===== src/rtl/photon_ctrl.sv =====
// PHOTON-224 sponge-state register file and permutation sequencer; READ/CHECK data is combinational.
// HASH-to-ready takes 3+ cycles; stalls are absorbed by the hash_armed edge detect, busy is reported as !ready.
module photon_ctrl #(
    parameter int DATA_W  = 32,
    parameter int NREGS   = 8,
    parameter int ADDR_W  = 3,
    parameter int TIMEOUT = 255
) (
    input  logic                      clk,
    input  logic                      Rst,
    input  logic [2:0]                opcode,
    input  logic [ADDR_W-1:0]         addr,
    input  logic [DATA_W-1:0]         data_in,
    output logic [DATA_W-1:0]         data_out,
    output logic                      ready,
    output logic                      err,
    output logic                      perm_start,
    output logic [NREGS*DATA_W-1:0]   perm_state_out,
    input  logic [NREGS*DATA_W-1:0]   perm_state_in,
    input  logic                      perm_done
);

    localparam logic [2:0] OP_NONE  = 3'd0;
    localparam logic [2:0] OP_READ  = 3'd1;
    localparam logic [2:0] OP_WRITE = 3'd2;
    localparam logic [2:0] OP_HASH  = 3'd3;
    localparam logic [2:0] OP_CHECK = 3'd4;

    // Last WAIT count before abort: WAIT lasts at most TIMEOUT cycles.
    localparam logic [7:0] TO_LAST = 8'(TIMEOUT - 1);

    typedef enum logic [1:0] {
        S_IDLE  = 2'd0,
        S_START = 2'd1,
        S_WAIT  = 2'd2
    } state_t;

    state_t            state_q, state_d;
    logic [7:0]        cnt_q, cnt_d;
    logic              hash_armed_q;
    logic              err_q, err_d;
    logic [DATA_W-1:0] regs_q [NREGS];

    logic is_read, is_write, is_hash, is_check, is_none;
    logic hash_accept, timeout_hit, wb_en, wr_en, err_event;

    assign is_none  = (opcode == OP_NONE);
    assign is_read  = (opcode == OP_READ);
    assign is_write = (opcode == OP_WRITE);
    assign is_hash  = (opcode == OP_HASH);
    assign is_check = (opcode == OP_CHECK);

    always_comb begin
        state_d     = state_q;
        cnt_d       = cnt_q;
        perm_start  = 1'b0;
        hash_accept = 1'b0;
        timeout_hit = 1'b0;
        wb_en       = 1'b0;
        case (state_q)
            S_IDLE: begin
                cnt_d = '0;
                if (is_hash && hash_armed_q) begin
                    hash_accept = 1'b1;
                    state_d     = S_START;
                end
            end
            S_START: begin
                perm_start = 1'b1;
                state_d    = S_WAIT;
            end
            S_WAIT: begin
                // A done coinciding with the final count still wins.
                if (perm_done) begin
                    wb_en   = 1'b1;
                    cnt_d   = '0;
                    state_d = S_IDLE;
                end else if (cnt_q == TO_LAST) begin
                    timeout_hit = 1'b1;
                    cnt_d       = '0;
                    state_d     = S_IDLE;
                end else begin
                    cnt_d = cnt_q + 8'd1;
                end
            end
            default: state_d = S_IDLE;
        endcase
    end

    assign ready = (state_q == S_IDLE);
    assign err   = err_q;
    assign wr_en = is_write && ready;

    // Only an armed HASH counts as a busy violation; stalled repeats are silent.
    assign err_event = (is_hash && hash_armed_q && !ready)
                     || (is_write && !ready)
                     || timeout_hit;

    always_comb begin
        err_d = err_q;
        if (err_event)
            err_d = 1'b1;
        else if (is_check)
            err_d = 1'b0;
    end

    always_ff @(posedge clk) begin
        if (!Rst) begin
            state_q      <= S_IDLE;
            cnt_q        <= '0;
            hash_armed_q <= 1'b1;
            err_q        <= 1'b0;
        end else begin
            state_q      <= state_d;
            cnt_q        <= cnt_d;
            hash_armed_q <= !is_hash;
            err_q        <= err_d;
        end
    end

    always_ff @(posedge clk) begin
        if (!Rst) begin
            for (int i = 0; i < NREGS; i++)
                regs_q[i] <= '0;
        end else if (wb_en) begin
            for (int i = 0; i < NREGS; i++)
                regs_q[i] <= perm_state_in[i*DATA_W +: DATA_W];
        end else if (wr_en) begin
            regs_q[addr] <= data_in;
        end
    end

    always_comb begin
        for (int i = 0; i < NREGS; i++)
            perm_state_out[i*DATA_W +: DATA_W] = regs_q[i];
    end

    always_comb begin
        data_out = '0;
        if (is_read) begin
            data_out = regs_q[addr];
        end else if (is_check) begin
            data_out[1] = err_q;
            data_out[0] = ready;
        end else if (is_none || is_write || is_hash) begin
            data_out = '0;
        end
    end

endmodule


===== config.mk =====
export PLATFORM = asap7
export DESIGN_NAME = photon_ctrl
export DESIGN_NICKNAME = d
export VERILOG_FILES = /design/src/rtl/photon_ctrl.sv
export SDC_FILE = /design/constraint.sdc
export NUM_CORES = 1
export LEC_CHECK = 0
export ABC_CLOCK_PERIOD_IN_PS = 700
export BUFFER_PORTS_ARGS = -buffer_cell BUFx4_ASAP7_75t_R
export CAP_MARGIN = 15
export CORE_MARGIN = 1
export CORE_UTILIZATION = 53
export CORNER = WC
export CTS_CLUSTER_SIZE = 10
export DETAILED_ROUTE_END_ITERATION = 6
export HOLD_SLACK_MARGIN = 10.0
export PLACE_DENSITY = 0.89
export SYNTH_ARGS = -nofsm -noshare
export SYNTH_HDL_FRONTEND = slang
export SYNTH_SLANG_ARGS = --single-unit

===== constraint.sdc =====
# times in ps, capacitances in fF
create_clock -name clk -period 700 [get_ports clk]
set_input_delay 105 -clock clk [delete_from_list [all_inputs] [get_ports clk]]
set_output_delay 105 -clock clk [all_outputs]
set_load 1 [all_outputs]

# Yosys cells after proc, flatten, opt, wreduce, memory -nomap -nowiden
# Memories as Yosys holds them, arrays and structs flattened.
# Cells that the tools add are included.
[word_totals]
ff_bits = 12
latchBits = 0
ram_bits = 256
mem_bits_ro = 0
in_bits = 297
out_inout_bits = 291
elab_cells = 72
memories = 1
[classes]
add_sub_neg = 1
n_mul = 0
div_mod_pow = 0
n_lt_le_gt_ge = 0
n_eq_ne = 9
n_shift = 0
mux = 36
n_bitwise = 8
reduce_logical = 13
[mem_list]
columns = ["memory", "depth", "word_bits", "rd", "rd_clocked_by_memory_dff", "wr", "line", "text"]
rows = [
  ["regs_q", 8, 32, 9, 0, 8, "42", "logic [DATA_W-1:0] regs_q [NREGS];"],
]
[ops]
columns = ["op", "n"]
rows = [
  ["two-way mux 32 bit", 10],
  ["OR reduction 32 bit", 1],
  ["two-way mux 1 bit", 17],
  ["two-way mux 8 bit", 2],
  ["one-hot mux 8 bit (2 select lines)", 1],
  ["adder 8 x 1 -> 8 bit (second input constant)", 1],
  ["== test 8 bit (second input constant)", 1],
  ["two-way mux 2 bit", 4],
  ["OR 1 bit", 8],
  ["== test 3 x 2 -> 1 bit (second input constant)", 2],
  ["one-hot mux 2 bit (3 select lines)", 1],
  ["logical AND 1 bit", 4],
  ["nonzero test 2 bit", 2],
  ["== test 3 x 1 -> 1 bit (second input constant)", 1],
  ["== test 3 bit (second input constant)", 1],
  ["two-way mux 3 bit", 1],
  ["inequality test 3 bit (second input constant)", 1],
  ["== test 2 x 1 -> 1 bit (second input constant)", 1],
  ["== test 2 bit (second input constant)", 1],
  ["zero test 1 bit", 2],
  ["zero test 2 bit", 1],
  ["logical OR 1 bit", 2],
  ["inequality test 2 x 1 -> 1 bit (second input constant)", 1],
  ["AND reduction 2 bit", 1],
]

# Logic depth before layout (Yosys ltp)
# Gate-level depths: netlist of the first run.
[depth]
depth_word = 8
ltp_mapped = 7
mapped_depth_nobuf = 5

# Least setup slack after synthesis of the first run
# OpenSTA, ideal clock, no wires.
[synth_timing]
kind = "input-to-output"
startpoint = "input port addr[0]"
endpoint = "output port data_out[10]"
t_arrival_ps = 375.4
required_time_ps = 595.0
setup_slack_ps = 219.6
stages = 7
n_path_buf = 2
cell_sequence = "INVx1 -> OR3x1 -> BUFx2 -> BUFx2 -> OAI22x1 -> OR4x1 -> AND2x2"
[synth_via]
elab_chain_len = 2
[synth_lines]
columns = ["element", "line", "text"]
rows = [
  ["start: declaration", "12", "input logic [ADDR_W-1:0] addr,"],
  ["memory read (8 x 32 bit)", "n/a", ""],
  ["two-way mux 32 bit", "140", "if (is_read) begin"],
  ["end: declaration", "14", "output logic [DATA_W-1:0] data_out,"],
]
# Every way passes these cells.

# Worst setup path after layout of the first run
[layout_timing]
startpoint = "input port addr[0]"
endpoint = "output port data_out[0]"
# The elaborated chain is that of the path after synthesis.

==> metrics.txt, run 1 <==
vias in the first global route around 16,000; clk root buf BUFx4; Initial Util 0.534; Synth Cell Area 175 sq um; Peak VDD IR 1.08 mV; setup repair bufs after CTS 0; GRT Util Overall 0.199; CP endpoint kind output port; die width 20.2 microns; worst hold path class in -> reg; Fmax 1620 MHz; routed via count about 17,000; Post-layout nets 2,013; Hold Buf Count CTS 0; CP max stage delay about 88 ps; clk slew on worst S/H paths 23 ps; # IOs 588; post-cts resize count 0; syn avg cell area 0.150 sq um; final period utilization 0.882; CP Launch Type input port; Power Density 3160 nW/um^2; setup TNS 0 ps; DRC marker count from the first detailed-route iteration approximately 520; CTS sink count 268; PortBufs 587; Worst-Margin Slew 263 ps; number of diodes 0; Area Growth Syn to Fin 38.0%; Mapped Nets 1,464; DP Wirelength roughly 5000 microns; top_reg_cell synth DFFHQNx1; placed cell count 1,812; crit-path cells BUFx4 > INVx1 > OR2x2 > BUFx6f > OAI22x1 > OR4x1 > AO32x1 > BUFx4; via density per instance 9.31; die area 407 sq um; synthesized instance count 1,167; CP Max Fanout 13; asr flop ratio synth 0; register bit count reported by yosys 268; Routed Antenna Nets 0; clk buf depth 3; Final setup viols 0; outcome completed; ratio of cells with drive above 1 in the final layout 0.573; routability cong. ~0.64; unrepaired setup endpoints after global routing no; slowest CP cell OR2x2; Hold Fails Final Rpt 0; MaxCap Viol Count 0; Final Slew Violations 0; Core Box Area 328 sq um; Rows 67; Setup CP Type in -> out; H-tree levels 2; Seq/Total Area, Yosys 0.446; Clock Latency Late Sink 135 ps; First-pass DRT Iterations 4; Routed WL per cell between 3 and 4 microns; Worst Path Arrival 512 ps; Total Wirelength 7070 microns; required time of the critical path roughly 600 ps; Pleak ~4000 nW; Die Ht ~20 microns; CTS tree built; cts bufs inserted 35; Tmin final 617 ps; Max-Slew Margin vs Limit 0.177; Distinct cells, synth 28; final std cells w/o fill between 1,500 and 2,000; first-pass GRT wire length 9770 microns; Syn. warnings 1; pin count of the biggest net entering global routing 87; global route overflow 0; skew final a little over 9 ps; crit-path most repeated cell BUFx4; DRC 0
report_power, final:
group	total, mW	switching, mW	internal [mW]
clock network	0.298	0.128	0.169
registers	0.372	0.00467	0.367
logic	0.0942	0.0413	0.0497
total	0.765	0.174	0.586
synthesized netlist by cell type, types with 2 or more instances:
cell      number  area (sq um)
OR2x2          3         0.262
OA211x2        2         0.233
OAI21x1        2         0.233
NOR2x1        11         0.962
NAND2x1        4         0.350
AND3x1         8         0.700
OA21x2        10          1.02
BUFx6f         6         0.875
AND2x2        35          3.06
BUFx2        105          7.65
INVx1        269          11.8
AO222x2      256          44.8
OAI22x1      128          18.7
OR3x1         12          1.05
OR4x1         35          3.57
DFFHQNx1     268          78.1
XOR2x2         2         0.321
kinds of logic after synthesis:
family / count (synthesis) / synth area share
buf+inv: 383 / 0.118
flops: 268 / 0.446
simple gates: 112 / 0.0606
xor+xnor: 3 / 0.00275
compound gates: 401 / 0.372
critical path, delay by kind of cell:
family | cells | cell delay (ps)
AO/OA/AOI/OAI | 2 | 72
AND/OR/NAND/NOR | 2 | 154
buffers and inverters | 4 | 174
through the flow:
stage | setup slack, ps | hold slack, ps | utilization | power [mW] | area, sq um
2_1_floorplan | 220 | 87.1 | - | 0.418 | 175
4_1_cts | 95.8 | 10.8 | 0.737 | 0.760 | 242
3_3_place_gp | 99.7 | 89.1 | 0.712 | 0.476 | 234
5_1_grt | 83.3 | 14.9 | 0.737 | 0.775 | 242
3_5_place_dp | 95.4 | 91.9 | 0.712 | 0.477 | 234
6_report | 82.9 | 21.4 | 0.737 | 0.765 | 242
final timing paths:
path                startpoint             to  slack (ps)  cells past startpoint
max                    addr[0]    data_out[0]          83                      8
min reg2reg       hash_armed_q     state_q[0]          94                      2
max reg2reg         state_q[0]  regs_q[0][21]         169                      5
min          perm_state_in[14]  regs_q[0][14]          21                      2
layout by cell type (no fill, tap or decap), drive strengths merged, types with 8 or more instances in the layout:
cell type,n
AND2,36
AND3,8
AO222,256
BUF,682
DFFHQN,268
INV,270
NOR2,11
OA21,10
OAI22,128
OR3,12
OR4,35
state kept, by name, summed over array words and instances, names as in the netlist:
signal,cells
state_q,2
cnt_q,8
hash_armed_q,1
err,1
regs_q,256
per-layer routing:
| metal | up-vias | track usage | wire (microns) |
|---|---|---|---|
| M2 | 8895 | 0.394 | 1870 |
| M7 | - | 0 | 2 |
| M4 | 547 | 0.119 | 1500 |
| M3 | 2332 | 0.377 | 3090 |
| M1 | 5634 | - | - |
| M5 | 8 | 0.0933 | 606 |
| M6 | 2 | 0 | 2 |
layout make-up:
cell class                 instances  area (sq um)
timing repair buffer             625          63.4
clock buffer                      57          8.28
inverter                         270          11.8
multi-input combinational        516          76.4
fill                            1508          86.3
sequential                       268          78.1
tap                              134          3.91
(Power assumes the default switching activity.)
==> inputs of run 2 (changes only) <==
--- a/config.mk
+++ b/config.mk
@@ -9,12 +9,13 @@
 export BUFFER_PORTS_ARGS = -buffer_cell BUFx4_ASAP7_75t_R
 export CAP_MARGIN = 15
 export CORE_MARGIN = 1
-export CORE_UTILIZATION = 53
+export CORE_UTILIZATION = 50
 export CORNER = WC
 export CTS_CLUSTER_SIZE = 10
 export DETAILED_ROUTE_END_ITERATION = 6
 export HOLD_SLACK_MARGIN = 10.0
-export PLACE_DENSITY = 0.89
+export PLACE_DENSITY = 0.85
+export RECOVER_POWER = 100
 export SYNTH_ARGS = -nofsm -noshare
 export SYNTH_HDL_FRONTEND = slang
 export SYNTH_SLANG_ARGS = --single-unit
==> metrics.txt, run 2 (synthesized netlist as in run 1, its figures left out) <==
DRC 0 (unchanged); Hold Buf Count CTS 0 (unchanged); ratio of cells with drive above 1 in the final layout 0.572 (about the same); Routed WL per cell 3.78 microns (-0.12%); CTS tree built; Setup CP Type in -> out; total power 753 uW (-1.5%); worst hold path class in -> reg; CP endpoint kind output port; First-pass DRT Iterations 4 (unchanged); final instance area 241 sq um (-0.19%); Die Ht 20.7 microns (+2.7%); Clock Latency Late Sink 136 ps (about the same); pin count of the biggest net entering global routing 100 (+15%); setup slack, reg-to-reg 78 ps (-92 ps); clock share of power 0.381 (-0.009); clk root buf BUFx4; Reg area 78.1 sq um (unchanged); CTS sink count 268 (unchanged); first-pass GRT wire length 9850 microns (+0.89%); DRC marker count from the first detailed-route iteration 657 (+26%); commonest non-fill, non-tap cell in the layout BUFx4; Worst Setup SP addr[0]; P_sw 173 uW (-1.1%); CP Max Fanout 13 (unchanged); hold depth 2 (unchanged); Final setup viols 0 (unchanged); Post-layout nets 2,015 (+0.099%); setup TNS 0 ps (unchanged); combinational power share 0.124 (about the same); Worst-Margin Slew 283 ps (+19.5 ps); cts bufs inserted 35 (unchanged); Fill cells 1,613 (+7.0%); most frequent cells in the layout BUFx4, INVx1, DFFHQNx1, AO222x2, OAI22x1; die width 20.7 microns (+2.7%); Peak VDD IR 1.20 mV (+11%); H-tree levels 2 (unchanged); # IOs 588 (unchanged); Area Growth Syn to Fin 37.8%; worst r2r src state_q[1]; clk buf depth 3 (unchanged); clk slew on worst S/H paths 22 ps (about the same); multi-input logic area 76.1 sq um (-0.31%); Routed Antenna Nets 0 (unchanged); skew final 9.99 ps (+0.826 ps); MaxCap Viol Count 0 (unchanged); Hold Startpoint perm_state_in[15]; M3 wire length 3060 microns (-1.1%); required time of the critical path 595 ps (about the same); number of diodes 0 (unchanged); Initial Util 0.503 (-0.0305); Hold Fails Final Rpt 0 (unchanged); final period utilization 0.905 (+0.0230); outcome completed; Fmax 1580 MHz (-2.5%); vias in the first global route 15,300 (-1.2%); Power Density 3120 nW/um^2 (-1.3%); Top Registers regs_q (256), cnt_q (8), state_q (2); WL M2 1980 microns (+6.2%); Tmin final 633 ps (+16.1 ps); Max-Slew Margin vs Limit 0.116 (-0.0611); Flop pwr share 0.495 (+0.008); PortBufs 587 (unchanged); routability cong. 0.638 (+0.42%); Int Power 576 uW (-1.7%); Total Wirelength 7090 microns (+0.25%); CP Launch Type input port; wire length on M4 1480 microns (-1.2%); die area 429 sq um (+5.4%); unrepaired setup endpoints after global routing no; global route overflow 0 (unchanged); Core Box Area 348 sq um (+6.1%); Worst Path Arrival 528 ps (+16 ps); via density per instance 9.14 (-1.9%); DP Area 234 sq um (+0.12%); max reg flops 256 (unchanged); Net Sw Frac 0.229 (+0.00106); post-cts resize count 0 (unchanged); Final Slew Violations 0 (unchanged); setup repair bufs after CTS 0 (unchanged); Largest Register regs_q; core occupancy in the finished layout 0.694 (-0.0433); Reg2Reg Depth 6 (+1); DP Wirelength 5050 microns (+0.24%); routed via count 17,200 (-1.5%); GRT Util Overall 0.189 (-0.00948); Pleak 3990 nW (-0.42%); Rows 69 (+3.0%)
[run 2: changes by cell type in the layout (fill, tap and decap cells not counted)]
cell	delta
BUFx2	+4
BUFx6f	-3
AND5x1	+1
BUFx24	-1
AND2x4	-1
AND5x2	-1
BUFx5	+1
BUFx3	+1
AND2x2	+1
INVx1	+1
[run 2: through the flow]
| step | cells | hold slack, ps | worst slack [ps] |
|---|---|---|---|
| after CTS | 1876 | 12.9 | 116 |
| after global routing | 1877 | 14.8 | 62.0 |
| after global placement | 1818 | 89.8 | 121 |
| after floorplan | 1167 | 87.1 | 220 |
| final | 1877 | 24.4 | 66.8 |
| after detailed placement | 1818 | 91.8 | 116 |
[run 2: path summary, 6_finish.rpt]
path / to
min reg2reg: state_q[0]
max: data_out[20]
min: regs_q[0][15]
max reg2reg: regs_q[5][28]
[run 2: routing by layer]
metal,share of wire,GRT usage,up-vias
M2,0.28,0.399,8659
M6,0.00071,0,2
M7,0.00014,0,-
M1,-,-,5639
M5,0.079,0.0809,13
M4,0.21,0.103,534
M3,0.43,0.353,2305
[run 2: layout make-up]
| class | instances | share of cell area |
|---|---|---|
| Inverter | 270 | 0.0489 |
| Timing Repair Buffer | 627 | 0.262 |
| Tap cell | 138 | 0.0167 |
| Clock buffer | 57 | 0.0328 |
| Clock inverter | 1 | 0.000302 |
| Multi-Input combinational cell | 516 | 0.315 |
| Sequential cell | 268 | 0.324 |
[run 2: power groups by stage]
stage,clock network [mW],logic [mW],registers [mW]
after floorplan,0,0.0345,0.384
after global placement,0,0.0921,0.384
after detailed placement,0,0.0925,0.384
after CTS,0.284,0.0928,0.372
after global routing,0.298,0.0956,0.373
final,0.287,0.0937,0.372
[run 2: critical path, stage by stage]
cell and delay, ps:
BUFx4 38, INVx1 26, OR2x2 77, BUFx2 102
OAI22x1 36, OR4x1 60, AND2x2 32, BUFx4 41
==> inputs of run 3 (changes only) <==
--- a/config.mk
+++ b/config.mk
@@ -11,7 +11,7 @@
 export CORE_MARGIN = 1
 export CORE_UTILIZATION = 50
 export CORNER = WC
-export CTS_CLUSTER_SIZE = 10
+export CTS_BUF_LIST = BUFx16f_ASAP7_75t_R
 export DETAILED_ROUTE_END_ITERATION = 6
 export HOLD_SLACK_MARGIN = 10.0
 export PLACE_DENSITY = 0.85
==> metrics.txt, run 3 (synthesized netlist as in run 1, its figures left out) <==
clock share of power 0.361 (-0.020); Largest Register regs_q; required time of the critical path 595 ps (about the same); PortBufs 587 (unchanged); Reg area 78.1 sq um (unchanged); die area 429 sq um (unchanged); # IOs 588 (unchanged); commonest non-fill, non-tap cell in the layout BUFx4; Flop pwr share 0.511 (+0.016); combinational power share 0.128 (+0.004); Routed WL per cell 3.83 microns (+1.5%); CP endpoint kind output port; M3 wire length 3020 microns (-1.0%); setup repair bufs after CTS 0 (unchanged); vias in the first global route 15,300 (-0.48%); clk root buf BUFx16f; DRC 0 (unchanged); CTS tree built; multi-input logic area 76.1 sq um (unchanged); CP Max Fanout 20 (+7); Max-Slew Margin vs Limit 0.0915 (-0.0245); most frequent cells in the layout BUFx4, INVx1, DFFHQNx1, AO222x2, OAI22x1; Int Power 552 uW (-4.3%); DP Wirelength 5050 microns (unchanged); Fmax 1580 MHz (-0.22%); Routed Antenna Nets 0 (unchanged); Fill cells 1,625 (+0.74%); Hold Buf Count CTS 0 (unchanged); setup slack, reg-to-reg 83 ps (+5 ps); routability cong. 0.638 (unchanged); core occupancy in the finished layout 0.689 (-0.00503); CTS sink count 268 (unchanged); Initial Util 0.503 (unchanged); Reg2Reg Depth 6 (unchanged); Top Registers regs_q (256), cnt_q (8), state_q (2); max reg flops 256 (unchanged); Post-layout nets 1,996 (-0.94%); ratio of cells with drive above 1 in the final layout 0.562 (-0.00978); Pleak 3980 nW (-0.31%); Worst-Margin Slew 291 ps (+7.83 ps); skew final 5.93 ps (-4.06 ps); worst hold path class in -> reg; P_sw 174 uW (+0.70%); Net Sw Frac 0.238 (+0.00902); final period utilization 0.907 (+0.00197); hold depth 2 (unchanged); Clock Latency Late Sink 95 ps (-42 ps); Worst Path Arrival 530 ps (about the same); Tmin final 635 ps (+1.38 ps); post-cts resize count 0 (unchanged); Area Growth Syn to Fin 36.8%; Peak VDD IR 1.48 mV (+23%); CP Launch Type input port; die width 20.7 microns (unchanged); pin count of the biggest net entering global routing 100 (unchanged); number of diodes 0 (unchanged); wire length on M4 1440 microns (-2.4%); unrepaired setup endpoints after global routing no; worst r2r src state_q[1]; setup TNS 0 ps (unchanged); Core Box Area 348 sq um (unchanged); Rows 69 (unchanged); cts bufs inserted 17 (-51%); GRT Util Overall 0.188 (-0.00110); Total Wirelength 7070 microns (-0.25%); Reg2Reg Capture Point regs_q[5][1]; Worst Hold End state_q[1]; H-tree levels 1 (-1); first-pass GRT wire length 9810 microns (-0.48%); Final Slew Violations 0 (unchanged); Final setup viols 0 (unchanged); Die Ht 20.7 microns (unchanged); WL M2 2010 microns (+1.5%); via density per instance 9.31 (+1.9%); clk slew on worst S/H paths 22 ps (about the same); Power Density 3040 nW/um^2 (-2.4%); Setup CP Type in -> out; global route overflow 0 (unchanged); MaxCap Viol Count 0 (unchanged); Hold Startpoint Rst; routed via count 17,200 (+0.13%); Hold Fails Final Rpt 0 (unchanged); First-pass DRT Iterations 4 (unchanged); outcome completed; clk buf depth 3 (unchanged); DRC marker count from the first detailed-route iteration 648 (-1.4%)
## run 3: power groups by stage
stage | Combinational [mW] | Sequential [mW] | Clock [mW]
detailed placement | 0.0925 | 0.384 | 0
floorplan | 0.0345 | 0.384 | 0
global placement | 0.0921 | 0.384 | 0
finish | 0.0937 | 0.373 | 0.263
CTS | 0.0928 | 0.373 | 0.261
global route | 0.0956 | 0.373 | 0.272
## run 3: cell type report
cell class / count / share of cell area
Sequential cell: 268 / 0.326
Multi-Input combinational cell: 516 / 0.318
Timing Repair Buffer: 626 / 0.264
Inverter: 270 / 0.0493
Clock buffer: 17 / 0.0227
Tap cell: 138 / 0.0168
Clock inverter: 10 / 0.00359
## run 3: worst max-delay path by stage
stage / start / endpoint / slack, ps
floorplan: addr[0] / data_out[10] / 220
global placement: addr[0] / data_out[10] / 121
detailed placement: addr[0] / data_out[0] / 116
CTS: addr[0] / data_out[0] / 116
global route: addr[0] / data_out[10] / 62
finish: addr[0] / data_out[10] / 65
## run 3: through the flow
step / cell area (sq um) / hold WS, ps / power, mW / setup WS [ps] / cells
after floorplan: 175 / 87.1 / 0.418 / 220 / 1167
after global placement: 234 / 89.8 / 0.476 / 121 / 1818
after detailed placement: 234 / 91.8 / 0.477 / 116 / 1818
after CTS: 240 / 51.0 / 0.726 / 116 / 1845
after global routing: 240 / 51.0 / 0.740 / 61.8 / 1845
final: 240 / 56.7 / 0.730 / 65.4 / 1845
## run 3: critical path: stages
cell and delay, ps:
BUFx4 38, INVx1 27, OR3x1 36, BUFx2 114, OAI22x1 45, OR4x1 70
AND2x2 35, BUFx4 41
## run 3: routing by layer
metal	share of wire	vias to the layer above	global-route usage
M7	0.00028	-	0
M6	0.00028	2	0
M5	0.082	10	0.0821
M4	0.20	533	0.0997
M3	0.43	2231	0.350
M2	0.28	8810	0.399
M1	-	5588	-
